$ cat config.mk
export PLATFORM = asap7
export DESIGN_NAME = uart_tx_fifo
export DESIGN_NICKNAME = d
export VERILOG_FILES = /design/src/rtl/uart_tx_fifo.sv
export SDC_FILE = /design/constraint.sdc
export NUM_CORES = 1
export LEC_CHECK = 0
export BUFFER_PORTS_ARGS = -buffer_cell BUFx4_ASAP7_75t_R
export CORE_MARGIN = 1
export CORE_UTILIZATION = 55
export CORNER = BC
export CTS_BUF_LIST = BUFx4_ASAP7_75t_R
export DETAILED_ROUTE_END_ITERATION = 8
export GPL_TIMING_DRIVEN = 0
export PLACE_DENSITY = 0.74
export SKIP_LAST_GASP = 1
export SYNTH_ARGS = -nofsm -noshare
export SYNTH_HDL_FRONTEND = slang
export SYNTH_SLANG_ARGS = --single-unit
export TNS_END_PERCENT = 1
$ cat constraint.sdc
# times in ps, capacitances in fF
create_clock -name system_clk -period 410 [get_ports system_clk]
set_clock_uncertainty 10 [all_clocks]
set_input_delay 41 -clock system_clk [delete_from_list [all_inputs] [get_ports system_clk]]
set_output_delay 41 -clock system_clk [all_outputs]
set_load 0.5 [all_outputs]
$ cat src/rtl/uart_tx_fifo.sv
// Byte FIFO feeding a UART transmitter: one wr_en request per byte, paced by
// the transmitter's tx_busy, with a no-acknowledge timeout and sticky error flags.
module uart_tx_fifo #(
    parameter int DEPTH        = 16,
    parameter int BUSY_TIMEOUT = 1024
) (
    input  logic                   system_clk,
    input  logic                   reset,
    input  logic [7:0]             wr_data,
    input  logic                   wr_valid,
    output logic                   wr_ready,
    output logic [$clog2(DEPTH):0] level,
    output logic                   empty,
    output logic                   full,
    output logic                   overflow,
    output logic                   timeout_err,
    input  logic                   clr_err,
    output logic [7:0]             uart_din,
    output logic                   uart_wr_en,
    input  logic                   uart_tx_busy
);
    localparam int PTR_W = $clog2(DEPTH);
    localparam int LVL_W = PTR_W + 1;
    localparam int CNT_W = $clog2(BUSY_TIMEOUT);
    localparam logic [LVL_W-1:0] LVL_FULL = LVL_W'(DEPTH);
    localparam logic [CNT_W-1:0] CNT_LAST = CNT_W'(BUSY_TIMEOUT - 1);

    typedef enum logic [1:0] {
        IDLE = 2'd0,
        REQ  = 2'd1,
        BUSY = 2'd2
    } state_e;

    state_e           state_q, state_d;
    logic [7:0]       mem_q [DEPTH];
    logic [PTR_W-1:0] wr_ptr_q, wr_ptr_d;
    logic [PTR_W-1:0] rd_ptr_q, rd_ptr_d;
    logic [LVL_W-1:0] level_q, level_d;
    logic [CNT_W-1:0] cnt_q, cnt_d;
    logic [7:0]       din_q, din_d;
    logic             wr_en_q, wr_en_d;
    logic             ovf_q, ovf_d;
    logic             tmo_q, tmo_d;
    logic             tmo_set;
    logic             push;
    logic             pop;

    // Flags derive from the registered level only, so a push into an empty
    // FIFO is seen by the sequencer one cycle later.
    assign full        = (level_q == LVL_FULL);
    assign empty       = (level_q == '0);
    assign wr_ready    = !full;
    assign level       = level_q;
    assign overflow    = ovf_q;
    assign timeout_err = tmo_q;
    assign uart_din    = din_q;
    assign uart_wr_en  = wr_en_q;

    assign push = wr_valid && !full;

    always_comb begin
        state_d = state_q;
        cnt_d   = cnt_q;
        din_d   = din_q;
        wr_en_d = wr_en_q;
        tmo_set = 1'b0;
        pop     = 1'b0;
        case (state_q)
            IDLE: begin
                if (!empty && !uart_tx_busy) begin
                    pop     = 1'b1;
                    din_d   = mem_q[rd_ptr_q];
                    wr_en_d = 1'b1;
                    cnt_d   = '0;
                    state_d = REQ;
                end
            end
            REQ: begin
                if (uart_tx_busy) begin
                    wr_en_d = 1'b0;
                    state_d = BUSY;
                end else if (cnt_q == CNT_LAST) begin
                    // Transmitter never acknowledged: drop the byte and move on.
                    wr_en_d = 1'b0;
                    tmo_set = 1'b1;
                    state_d = IDLE;
                end else begin
                    cnt_d = cnt_q + CNT_W'(1);
                end
            end
            BUSY: begin
                wr_en_d = 1'b0;
                if (!uart_tx_busy) begin
                    state_d = IDLE;
                end
            end
            default: begin
                wr_en_d = 1'b0;
                state_d = IDLE;
            end
        endcase
    end

    always_comb begin
        wr_ptr_d = push ? wr_ptr_q + PTR_W'(1) : wr_ptr_q;
        rd_ptr_d = pop  ? rd_ptr_q + PTR_W'(1) : rd_ptr_q;
        level_d  = level_q;
        case ({push, pop})
            2'b10:   level_d = level_q + LVL_W'(1);
            2'b01:   level_d = level_q - LVL_W'(1);
            default: level_d = level_q;
        endcase
        // Setting a sticky flag wins over a clear in the same cycle.
        ovf_d = ovf_q;
        if (wr_valid && full) begin
            ovf_d = 1'b1;
        end else if (clr_err) begin
            ovf_d = 1'b0;
        end
        tmo_d = tmo_q;
        if (tmo_set) begin
            tmo_d = 1'b1;
        end else if (clr_err) begin
            tmo_d = 1'b0;
        end
    end

    always_ff @(posedge system_clk or negedge reset) begin
        if (!reset) begin
            state_q  <= IDLE;
            wr_ptr_q <= '0;
            rd_ptr_q <= '0;
            level_q  <= '0;
            cnt_q    <= '0;
            din_q    <= 8'h00;
            wr_en_q  <= 1'b0;
            ovf_q    <= 1'b0;
            tmo_q    <= 1'b0;
        end else begin
            state_q  <= state_d;
            wr_ptr_q <= wr_ptr_d;
            rd_ptr_q <= rd_ptr_d;
            level_q  <= level_d;
            cnt_q    <= cnt_d;
            din_q    <= din_d;
            wr_en_q  <= wr_en_d;
            ovf_q    <= ovf_d;
            tmo_q    <= tmo_d;
        end
    end

    always_ff @(posedge system_clk) begin
        if (push) begin
            mem_q[wr_ptr_q] <= wr_data;
        end
    end

endmodule

### After elaboration in Yosys (flattened, before gate mapping)

Memories as Yosys holds them, arrays and structs flattened. A register that Yosys moved wholly into a read port is not among the register bits.
Index checks and enable logic that the tools add are counted.

* add/sub/neg operators: 5
* equal/unequal tests: 11
* mux-type cells: 24
* reductions and logical operators: 17

Operators by type and width (number)
* 2-to-1 mux 10 bit: 3
* case mux 10 bit (2 select lines): 1
* 2-to-1 mux 1 bit: 13
* adder 10 x 1 -> 10 bit, second input constant: 1
* equality test 10 bit, second input constant: 1
* case mux 5 bit (2 select lines): 1
* adder 4 x 1 -> 4 bit, second input constant: 2
* 2-to-1 mux 2 bit: 4
* inequality test 2 bit, second input constant: 4
* nonzero test 2 bit: 4
* case mux 2 bit (3 select lines): 1
* adder 5 x 1 -> 5 bit, second input constant: 1
* equality test 5 bit, second input constant: 1
* zero test 5 bit: 1
* subtractor 5 x 1 -> 5 bit, second input constant: 1
* equality test 2 x 1 -> 1 bit, second input constant: 2
* equality test 2 bit, second input constant: 2
* zero test 1 bit: 4
* AND reduction 2 bit: 2
* AND reduction 4 bit: 1
* logical AND 1 bit: 3
* inequality test 3 bit, second input constant: 1
* AND reduction 3 bit: 1
* zero test 2 bit: 1
* case mux 1 bit (2 select lines): 1

* input bits: 13
* logic and storage cells: 66
* bits in writable memories: 128
* register bits: 28
* memories: 1

Memories
* mem_q: depth 16, bits a word 8, rd ports 1, clocked after memory_dff 1, write ports 1, line 35 `logic [7:0] mem_q [DEPTH];`

### Longest topological paths before layout

Gate-level depths: netlist of run 1.

* depth after elaboration: 7
* depth in mapped cells: 10
* mapped depth without buffers: 10

### Worst setup path before layout of run 1

OpenSTA, ideal clock, no wires.

* path type: register to register
* start point: register level_q[3] (netlist: level[3])
* end point: register level_q[3] (netlist: level[3])
* data arrival time: 238.7 ps
* setup slack: 146.6 ps
* stages on the path, launching flop included: 11
* period minus slack after synthesis: 263.4 ps
* cell sequence: DFFASRHQNx1 > AND5x2 > NOR3x1 > AND2x2 > FAx1 > INVx1 > FAx1 > INVx1 > AND3x1 > AO21x1 > XNOR2x2

* word-level cells in the longest chain between the ends: 7

Ends and longest elaborated chain
* from (decl): line 38 `logic [LVL_W-1:0] level_q, level_d;`
* from (signal assigned): line 143 `level_q <= level_d;`
* zero test 5 bit (*): line 51 `assign empty = (level_q == '0);`
* net empty: line 13 `output logic empty,`
* zero test 1 bit (*): line 70 `if (!empty && !uart_tx_busy) begin`
* logical AND 1 bit (*): line 70
* 2-to-1 mux 1 bit (*): line 70
* 2-to-1 mux 1 bit (*): line 68 `case (state_q)`
* equality test 2 x 1 -> 1 bit or equality test 2 bit (tied branches): line 108 `case ({push, pop})`
* case mux 5 bit (2 select lines) or nonzero test 2 bit (tied branches)

The timed path passes the listed nets; every way through them passes the cells marked *.
A chain may end at the register's enable or synchronous reset.

### Worst setup path after layout of run 1

* start point: register level_q[3] (netlist: level[3])
* end point: register level_q[3] (netlist: level[3])

* word-level cells in the longest chain between the ends: 7

Ends and longest elaborated chain (line)
* zero test 5 bit: 51
* zero test 1 bit: 70
* logical AND 1 bit: 70
* 2-to-1 mux 1 bit: 70
* 2-to-1 mux 1 bit: 68
* equality test 2 x 1 -> 1 bit or equality test 2 bit (tied branches): 108
* case mux 5 bit (2 select lines) or nonzero test 2 bit (tied branches)

Parallel ways exist; a longest one is shown, timed or not.

==> impl_results.md, run 1 <==
* Count of unique library cells instantiated by Yosys at 35
* Least-Margin Pin Slew at 81.5 ps
* Syn Std Cell Area at 114 um2
* Sinks on the clock net at ~160
* Chip width at 16.4 um
* Static leakage power at around 0.072 uW
* Share of synthesized flip-flops with an asynchronous set or reset at 22.0%
* Starting utilization of the core area at 55.4%
* Post CTS Setup Buffer Count at 0
* Synthesized instance count at 830
* Io pins at 32
* DRT Wirelength at 2340 um
* Max-capacitance violation count at 0
* Wire length per cell after detailed routing at between 2 and 2.5 um
* Final worst-path cycle share at 68.8%
* Outcome: finished clean
* Diode count at 0
* Vias in the first global route at between 7000 and 8000
* Count of final max-slew check failures at 0
* Global-route total usage across every layer at 10.9%
* First-pass iteration count of the detailed router at 5
* Most instantiated flip-flop cell in the synthesis netlist: DFFHQNx1_ASAP7_75t_R
* Routed via count at 7742
* Area of the core at just over 200 um2
* Final std cells w/o fill at 1049
* Cell at the root of the clock tree: BUFx4_ASAP7_75t_R
* Sequential group share of total power at 41.3%
* Startpoint of the worst register-to-register path: level[3]
* Rel. slew slack at 74.5%
* Internal power summed over all cells at 2140 uW
* Register bit total from synthesis at 164
* Net Sw Power at between 1000 and 1500 uW
* Data arrival time of the worst path at 317 ps
* Final-layout setup total negative slack at 0 ps
* CTS H-tree lvls at 4
* Combinational group share of total power at 48.2%
* Number of nets in the finished design at 946
* Post-synthesis to final-layout area growth at 10.4%
* Last weighted congestion value of the routability-driven placer at 0.654
* R2r setup slk at 128 ps
* Row count at 53
* Number of cells on the worst reg-to-reg path at 10
* PortBufs at 30
* Max frequency at 3.54 GHz
* Power Dens Cells at between 20000 and 30000 nW/um2
* Post-detailed-route DRC marker count at 0
* Maximum clock path buffer count at 2
* Worst-case hold path end point: state_q[1]
* Count of final setup violators at 0
* Overflow after GRT at 0
* Highest-count cells in the layout ignoring fill and taps: AO21x1_ASAP7_75t_R (179), DFFHQNx1_ASAP7_75t_R (128), NOR2x1_ASAP7_75t_R (126)
* Pin count of the biggest net entering global routing at 25
* Share of the yosys chip area belonging to registers at between 40 and 50%
* Cell area after layout at 126 um2
* Data required time of the critical path at ~450 ps
* Critical Setup Path Class: reg2reg
* Final critical delay including setup and external delays at between 200 and 300 ps
* Clock tree from TritonCTS: built
* Most frequent standard cell in the layout excluding fill and tap cells: AO21x1_ASAP7_75t_R
* Synth warn at 1
* Number of routed nets with antenna violations at 0
* Global-route wire length before repair at 3640 um
* Synth area leaders: DFFHQNx1_ASAP7_75t_R (33%), AO21x1_ASAP7_75t_R (14%), DFFASRHQNx1_ASAP7_75t_R (12%)
* Class of the most critical hold timing path: in2reg
* Top cell type's share of synthesized area at roughly 33%
* Placement Cell Area at between 100 and 150 um2
* Vias per cell at 7.38
* Share of final-layout standard cells stronger than drive strength 1 at about 30%
* WHS Path Cells at 3
* Endpoint of the worst register-to-register path: level[3]
* Worst-case vdd ir drop at 5.63 mV
* Die Outline Area at 269 um2
* Hold Fails Final Rpt at 0
* Chip height at roughly 16 um
* Sort of element at the end of the critical path: flip-flop
* Number of CTS-inserted buffers at 17
* Worst setup SP type: flip-flop
* Clock network latency to the later pin of the worst-skew pair at 57 ps
* Clock-pin slew on the worst setup and hold paths at ~21 ps
* Setup repair after global routing missed its margin: false
* Dpl cells at 1001
* Clock network fraction of design power at 10.5%
* Detailed placer's ending HPWL at between 1500 and 2000 um
* Initial DRC count at 228
* Net Sw Frac at between 30% and 40%
* Avg Cell Area, Syn at roughly 0.14 um2
* Cell type with the highest aggregate area in the netlist: DFFHQNx1_ASAP7_75t_R
* Origin of the worst min-delay path: uart_tx_busy
* Post-layout utilization of the core at 61.2%
* Maximum fanout encountered on the critical timing path at 6
-- synthesized netlist by cell type, types with 3 or more instances --
cell and instances:
OAI22x1_ASAP7_75t_R 11, AOI22x1_ASAP7_75t_R 6, NOR2x1_ASAP7_75t_R 126, OA211x2_ASAP7_75t_R 18, OR5x1_ASAP7_75t_R 4, AND3x1_ASAP7_75t_R 10, BUFx2_ASAP7_75t_R 29, OAI21x1_ASAP7_75t_R 11
BUFx3_ASAP7_75t_R 19, AND2x2_ASAP7_75t_R 67, AND5x2_ASAP7_75t_R 4, AO21x2_ASAP7_75t_R 8, XNOR2x2_ASAP7_75t_R 9, DFFHQNx1_ASAP7_75t_R 128, OR4x1_ASAP7_75t_R 4, OR2x2_ASAP7_75t_R 3
NAND2x1_ASAP7_75t_R 25, OR3x1_ASAP7_75t_R 9, BUFx6f_ASAP7_75t_R 19, XOR2x2_ASAP7_75t_R 4, AOI21x1_ASAP7_75t_R 5, INVx1_ASAP7_75t_R 42, AO21x1_ASAP7_75t_R 179, AO221x1_ASAP7_75t_R 16
AND4x1_ASAP7_75t_R 10, BUFx4f_ASAP7_75t_R 3, OA21x2_ASAP7_75t_R 15, DFFASRHQNx1_ASAP7_75t_R 36
-- metal layers --
layer	global-route usage [%]	wire length [um]
M5	2.16	43
M4	2.73	258
M7	0	0
M2	26.1	874
M6	0	0
M3	22.0	1170
-- how the worst max path moves through the flow --
stage	start	end	slack [ps]	depth (start not counted)
finish	level[3]	level[3]	128	10
global placement	level[3]	level[3]	134	10
global route	level[3]	level[3]	119	10
detailed placement	level[3]	level[3]	129	10
floorplan	level[3]	level[3]	147	10
CTS	level[3]	level[3]	127	10
-- power groups by stage --
stage | Clock [uW] | Combinational, uW | Sequential (uW)
floorplan | 0 | 1370 | 1360
global placement | 0 | 1560 | 1390
detailed placement | 0 | 1580 | 1390
CTS | 350 | 1590 | 1370
global route | 366 | 1660 | 1390
finish | 346 | 1600 | 1370
-- through the flow --
step                      worst slack [ps]  hold WS (ps)  power, uW
after global placement                 134          28.3       2950
final                                  128          2.59       3310
after detailed placement               129          29.0       2970
after floorplan                        147          14.1       2740
after CTS                              127          1.34       3310
after global routing                   119         0.800       3410
-- worst max-delay path: stages, from the launching register on --
cell and delay (ps):
DFFASRHQNx1_ASAP7_75t_R 58, AND5x2_ASAP7_75t_R 36, NOR3x1_ASAP7_75t_R 19, AND2x2_ASAP7_75t_R 27, FAx1_ASAP7_75t_R 26, INVx1_ASAP7_75t_R 14, FAx1_ASAP7_75t_R 21, INVx1_ASAP7_75t_R 9
AND3x1_ASAP7_75t_R 12, AO21x1_ASAP7_75t_R 16, XNOR2x2_ASAP7_75t_R 20
-- kinds of logic (layout without fill, tap and decap cells) --
logic type | Yosys count | count (layout) | synth area share (%)
adders and majority gates | 2 | 2 | 0.358
buffers and inverters | 113 | 191 | 7.72
other | 1 | 36 | 0.0384
AOI/OAI and AO/OA | 269 | 269 | 23.5
xor gates and xnor gates | 13 | 13 | 1.83
and+or+nand+nor | 268 | 268 | 21.8
DFF | 164 | 164 | 44.8
-- layout make-up --
type | instances | area (um2)
fillers | 1052 | 79.8
multi-input cells | 552 | 54.1
flip-flops and latches | 164 | 51.0
plain buffers | 70 | 6.90
repair buffers | 47 | 4.30
well taps | 106 | 3.09
clock buffers | 21 | 2.14
inverters | 43 | 1.90
tie cells | 36 | 1.57
clock inverters | 10 | 0.758
-- sequential cells by signal, summed over array words and instances (netlist names) --
register,flops
wr_ptr_q,4
uart_wr_en,1
uart_din,8
mem_q,128
level,5
state_q,2
cnt_q,10
overflow,1
timeout_err,1
rd_ptr_q,4
-- timing repair --
item / 4_1_cts / 5_1_grt
hold endpoints to repair: 88 / 0
hold buffers: 17 / 0
resized for setup: 0 / 0
Power figures use the tool's default switching activity.
==> run 2, diff against run 1 <==
==> constraint.sdc (replaced) <==
# times in ps, capacitances in fF
create_clock -name system_clk -period 260 [get_ports system_clk]
set_clock_uncertainty 10 [all_clocks]
set_input_delay 26 -clock system_clk [delete_from_list [all_inputs] [get_ports system_clk]]
set_output_delay 26 -clock system_clk [all_outputs]
set_load 0.5 [all_outputs]
==> run 2 against run 1 <==
Power is 59% higher. Count of clock-buffer cells in the layout is 4 lower. Cell count is 2.1% higher. Sequential share of layout area is 0.59 points lower. Via count is 2.6% higher. Combinational power is 62% higher. Sequential power is 57% higher. Final area is 1.5% higher. Critical path depth stayed put.
==> impl_results.md, run 2 (synthesis results as in run 1) <==
* Worst setup SP type: flip-flop
* Rel. slew slack at 59.9%
* Number of flip-flops under the largest register name at roughly 130
* Least-Margin Pin Slew at 128 ps
* Final worst-path cycle share at 98.0%
* Chip height at 16.4 um
* Clock-pin slew on the worst setup and hold paths at 20 ps
* First-pass iteration count of the detailed router at 4
* CTS H-tree lvls at 4
* Chip width at 16.4 um
* Number of nets in the finished design at 969
* Global-route total usage across every layer at 11.2%
* Cell at the root of the clock tree: BUFx4_ASAP7_75t_R
* Share of final-layout standard cells stronger than drive strength 1 at 31.5%
* Highest-count cells in the layout ignoring fill and taps: AO21x1_ASAP7_75t_R (178), DFFHQNx1_ASAP7_75t_R (128), NOR2x1_ASAP7_75t_R (126)
* Vias in the first global route at 7252
* Sort of element at the end of the critical path: flip-flop
* Die Outline Area at 269 um2
* Worst hold margin at 3.24 ps
* Worst-case vdd ir drop at 9.96 mV
* Max frequency at 3.92 GHz
* Hold Fails Final Rpt at 0
* Detailed placer's ending HPWL at 1700 um
* Largest Register: mem_q
* Last weighted congestion value of the routability-driven placer at 0.617
* Post-detailed-route DRC marker count at 0
* Maximum clock path buffer count at 2
* Number of routed nets with antenna violations at 0
* Post-layout utilization of the core at between 60% and 70%
* Overflow after GRT at 0
* Global-route wire length before repair at 3750 um
* Area of the core at 206 um2
* Routed via count at 7944
* Setup repair after global routing missed its margin: true
* Post-synthesis to final-layout area growth at 12.0%
* Diode count at 0
* Class of the most critical hold timing path: in2async
* DRT Wirelength at 2400 um
* Initial DRC count at 216
* Wire length per cell after detailed routing at 2.24 um
* Outcome: finished clean
* Clock tree from TritonCTS: built
* Final critical delay including setup and external delays at around 250 ps
* Number of cells on the worst reg-to-reg path at 10
* Number of CTS-inserted buffers at 17
* Filler cell count in the final layout at 1066
* Data arrival time of the worst path at between 200 and 300 ps
* Critical Setup Path Class: reg2reg
* Row count at 53
* Sinks on the clock net at 164
* Vias per cell at 7.42
* Maximum fanout encountered on the critical timing path at 5
* Flip-flop and latch area at 51.0 um2
* Pin count of the biggest net entering global routing at 37
* Count of final setup violators at 0
* Starting utilization of the core area at roughly 55%
* Power Dens Cells at approximately 41000 nW/um2
* Io pins at 32
* Clock network latency to the later pin of the worst-skew pair at roughly 57 ps
* Most frequent standard cell in the layout excluding fill and tap cells: AO21x1_ASAP7_75t_R
* Max-capacitance violation count at 0
* PortBufs at 30
* Data required time of the critical path at 296 ps
* Static leakage power at 0.0734 uW
* Count of final max-slew check failures at 0
* Combined area of the multi-input logic cells at about 54 um2
run 2: cell types whose count changed in the layout (fill, tap and decap cells not counted), sizes merged:
cell	delta
BUF	+19
INV	+3
run 2: repair_timing:
action / 4_1_cts / 5_1_grt
gates resized for setup: 3 / 0
setup buffers: 7 / 5
gates cloned: 0 / 0
endpoints found under the setup margin: 2 / 1
pin swaps: 4 / 5
hold buffers: 28 / 0
endpoints found under the hold margin: 89 / 0
run 2: metrics by stage:
step / total power [uW] / instances / area, um2 / setup WS [ps] / TNS, ps
global placement: 4660 / 1001 / 122 / -12.4 / -13.5
floorplan: 4320 / 865 / 115 / 0.584 / 0
CTS: 5240 / 1066 / 127 / 0.275 / 0
detailed placement: 4690 / 1001 / 122 / -15.8 / -20.1
finish: 5260 / 1071 / 128 / 5.13 / 0
global route: 5420 / 1071 / 128 / -1.86 / -1.86
run 2: power breakdown:
group	switching, uW	leakage [uW]	internal [uW]
clock	340	0.00190	179
combinational	1160	0.0480	1430
sequential	369	0.0235	1790
run 2: layer usage:
layer	up-vias	wire [um]	part of all wire, %	global-route usage (%)
M5	0	37	1.5	2.13
M4	38	267	11	2.72
M6	0	0	0	0
M1	3008	-	-	-
M2	4404	903	38	26.8
M7	-	0	0	0
M3	494	1190	50	22.8
run 2: cell type report:
type	instances	area share, %
plain buffers	70	5.41
clock buffers	17	1.36
clock inverters	13	0.720
inverters	43	1.49
multi-input cells	552	42.6
flip-flops and latches	164	39.9
well taps	106	2.42
tie cells	36	1.23
repair buffers	70	4.82
run 2: critical path: stages, from the launching register on:
cell and delay [ps]:
DFFASRHQNx1_ASAP7_75t_R 52, AND4x2_ASAP7_75t_R 32, AO21x2_ASAP7_75t_R 21, AND2x4_ASAP7_75t_R 16
FAx1_ASAP7_75t_R 17, INVx1_ASAP7_75t_R 15, FAx1_ASAP7_75t_R 18, INVx1_ASAP7_75t_R 10
AND3x1_ASAP7_75t_R 18, AO21x1_ASAP7_75t_R 13, XNOR2x2_ASAP7_75t_R 21
run 2: path summary, 6_finish.rpt:
kind | endpoint | from | slack, ps
worst min register to register | mem_q[15][1] | mem_q[15][1] | 35
max in group asynchronous | uart_din[3] | reset | 203
worst max-delay path | level[3] | level[3] | 5
worst max register to register | level[3] | level[3] | 5
worst min-delay path | cnt_q[2] | reset | 3
min in group system_clk | overflow | wr_valid | 8
==> run 3, diff against run 2 <==
--- a/config.mk
+++ b/config.mk
@@ -7,12 +7,11 @@
 export LEC_CHECK = 0
 export BUFFER_PORTS_ARGS = -buffer_cell BUFx4_ASAP7_75t_R
 export CORE_MARGIN = 1
-export CORE_UTILIZATION = 55
+export CORE_UTILIZATION = 38
 export CORNER = BC
 export CTS_BUF_LIST = BUFx4_ASAP7_75t_R
 export DETAILED_ROUTE_END_ITERATION = 8
 export GPL_TIMING_DRIVEN = 0
-export PLACE_DENSITY = 0.74
 export SKIP_LAST_GASP = 1
 export SYNTH_ARGS = -nofsm -noshare
 export SYNTH_HDL_FRONTEND = slang
==> run 3 against run 2 <==
First-iteration DRC count decreased by 11%. Worst hold slack got worse by 3.0 ps. Non-clock buffer count shrank 7. Power grew 0.83%. Final area is 0.64% higher.
==> impl_results.md, run 3 (synthesis results as in run 1) <==
* Wire length per cell after detailed routing at 2.39 um
* Highest routed layer: M5
* First-pass iteration count of the detailed router at 4
* Diode count at 0
* Routed via count at 7729
* Length of routed M4 wiring at 179 um
* Cell at the root of the clock tree: BUFx4_ASAP7_75t_R
* Number of flip-flops under the largest register name at 128
* Worst setup SP type: flip-flop
* Post-layout utilization of the core at approximately 44%
* Flip-flop and latch area at 51.0 um2
* Post-detailed-route DRC marker count at 0
* Sinks on the clock net at about 160
* Chip height at about 19 um
* Vias in the first global route at 6714
* Area of the core at 294 um2
* Clock network fraction of design power at 11.1%
* Crit-path max cell delay at 51 ps
* Static leakage power at 0.0733 uW
* DR WL M3 at ~1200 um
* Filler cell count in the final layout at 1506
* Io pins at 32
* Row count at 63
* Combined area of the multi-input logic cells at 54.3 um2
* Starting utilization of the core area at 38.7%
* Vias per cell at 7.12
* Max frequency at approximately 4 GHz
* Setup repair after global routing missed its margin: true
* Count of final setup violators at 0
* Initial DRC count at about 190
* Number of nets in the finished design at 962
* Final worst-path cycle share at 98.6%
* Tot Pwr at 5310 uW
* PortBufs at 30
* Least-Margin Pin Slew at 129 ps
* Clock network latency to the later pin of the worst-skew pair at 60 ps
* Maximum fanout encountered on the critical timing path at 4
* Data required time of the critical path at 298 ps
* Cell area after layout at 128 um2
* Most frequent standard cell in the layout excluding fill and tap cells: AO21x1_ASAP7_75t_R
* Number of CTS-inserted buffers at 17
* Data arrival time of the worst path at 295 ps
* Chip width at slightly below 20 um
* Critical Setup Path Class: reg2reg
* Global-route total usage across every layer at 8.60%
* Clock tree from TritonCTS: built
* Combinational group share of total power at between 40% and 50%
* Sequential group share of total power at 40.5%
* Clock-pin slew on the worst setup and hold paths at 23 ps
* Count of final max-slew check failures at 0
* Pin count of the biggest net entering global routing at 37
* Net Sw Frac at ~36%
* Worst-case vdd ir drop at ~9.3 mV
* CTS H-tree lvls at 4
* Final critical delay including setup and external delays at about 260 ps
* Outcome: finished clean
* Max-capacitance violation count at 0
* Maximum clock path buffer count at 2
* Number of routed nets with antenna violations at 0
* Hold Fails Final Rpt at 0
* Placement Cell Area at 122 um2
* Sort of element at the end of the critical path: flip-flop
* Power Dens Cells at 41300 nW/um2
* Largest Register: mem_q
* DRT Wirelength at roughly 2600 um
* Share of final-layout standard cells stronger than drive strength 1 at 31.1%
* Rel. slew slack at 59.6%
* Critical-path cell with the highest stage delay: DFFASRHQNx1_ASAP7_75t_R
* Overflow after GRT at 0
* Highest-count cells in the layout ignoring fill and taps: AO21x1_ASAP7_75t_R (178), DFFHQNx1_ASAP7_75t_R (128), NOR2x1_ASAP7_75t_R (126)
* Global-route wire length before repair at 3880 um
* Post-synthesis to final-layout area growth at 12.7%
* Detailed placer's ending HPWL at roughly 1700 um
* Routed length on M2 at 1150 um
* Die Outline Area at 373 um2
* Critical path cell sequence: AND5x2 -> NOR3x2 -> AND2x4 -> FAx1 -> INVx1 -> FAx1 -> INVx1 -> AND3x1 -> AO21x1 -> XNOR2x2
* Net Sw Power at 1900 uW
* Class of the most critical hold timing path: in2async
* Internal power summed over all cells at 3400 uW
* Last weighted congestion value of the routability-driven placer at 0.563
run 3: cell count changes in the layout (fill, tap and decap cells not counted), sizes merged:
cell,before,now
INV,56,55
CKINVDC,0,2
BUF,157,151
run 3: worst paths after layout:
kind                              start      endpoint  slack (ps)  cells past startpoint
max in group asynchronous         reset      cnt_q[5]         207                      3
hold reg to reg            mem_q[15][1]  mem_q[15][1]          35                      2
hold / removal                    reset      overflow         0.2                      3
setup / recovery               level[2]      level[3]           4                     10
setup reg to reg               level[2]      level[3]           4                     10
min in group system_clk    uart_tx_busy    state_q[1]           4                      4
run 3: cell type report:
| class | count | area share, % |
|---|---|---|
| tie | 36 | 1.23 |
| multi-input combinational | 552 | 42.3 |
| clock inverter | 14 | 1.33 |
| sequential | 164 | 39.7 |
| tap | 126 | 2.86 |
| clock buffer | 18 | 1.43 |
| inverter | 43 | 1.48 |
| buffer | 70 | 5.37 |
| timing repair buffer | 63 | 4.33 |
run 3: critical path, delay by kind of cell (launching register included):
kind,cells,cell delay (ps)
flops,1,51
buf+inv,2,22
fa+ha+maj,2,41
compound gates,1,16
xor+xnor,1,20
simple gates,4,84
run 3: routing by layer:
| layer | global-route usage (%) | vias up |
|---|---|---|
| M7 | 0 | - |
| M6 | 0 | 0 |
| M5 | 1.58 | 0 |
| M4 | 2.03 | 37 |
| M3 | 16.4 | 362 |
| M2 | 22.0 | 4334 |
| M1 | - | 2996 |
run 3: repair_timing:
action                                  in CTS  in global routing
setup buffers                                6                  0
pin swaps                                    1                  0
endpoints found under the hold margin       89                  0
gates resized for setup                      1                  1
hold buffers                                27                  0
gates cloned                                 0                  0
endpoints found under the setup margin       3                  2
run 3: through the flow:
step / setup TNS, ps / cells / hold slack (ps) / setup WS (ps)
global route: -5.73 / 1086 / 0.441 / -5.73
finish: 0 / 1086 / 0.206 / 3.53
floorplan: 0 / 865 / -0.903 / 0.584
CTS: 0 / 1086 / 2.07 / 0.362
global placement: -29.3 / 1021 / 28.2 / -20.3
detailed placement: -29.9 / 1021 / 28.6 / -21.0
run 3: power by group through the flow:
stage | Clock [uW] | Sequential (uW) | Combinational (uW)
after floorplan | 0 | 2150 | 2170
after global placement | 0 | 2190 | 2500
after detailed placement | 0 | 2190 | 2500
after CTS | 598 | 2150 | 2570
after global routing | 625 | 2170 | 2680
final | 590 | 2150 | 2570
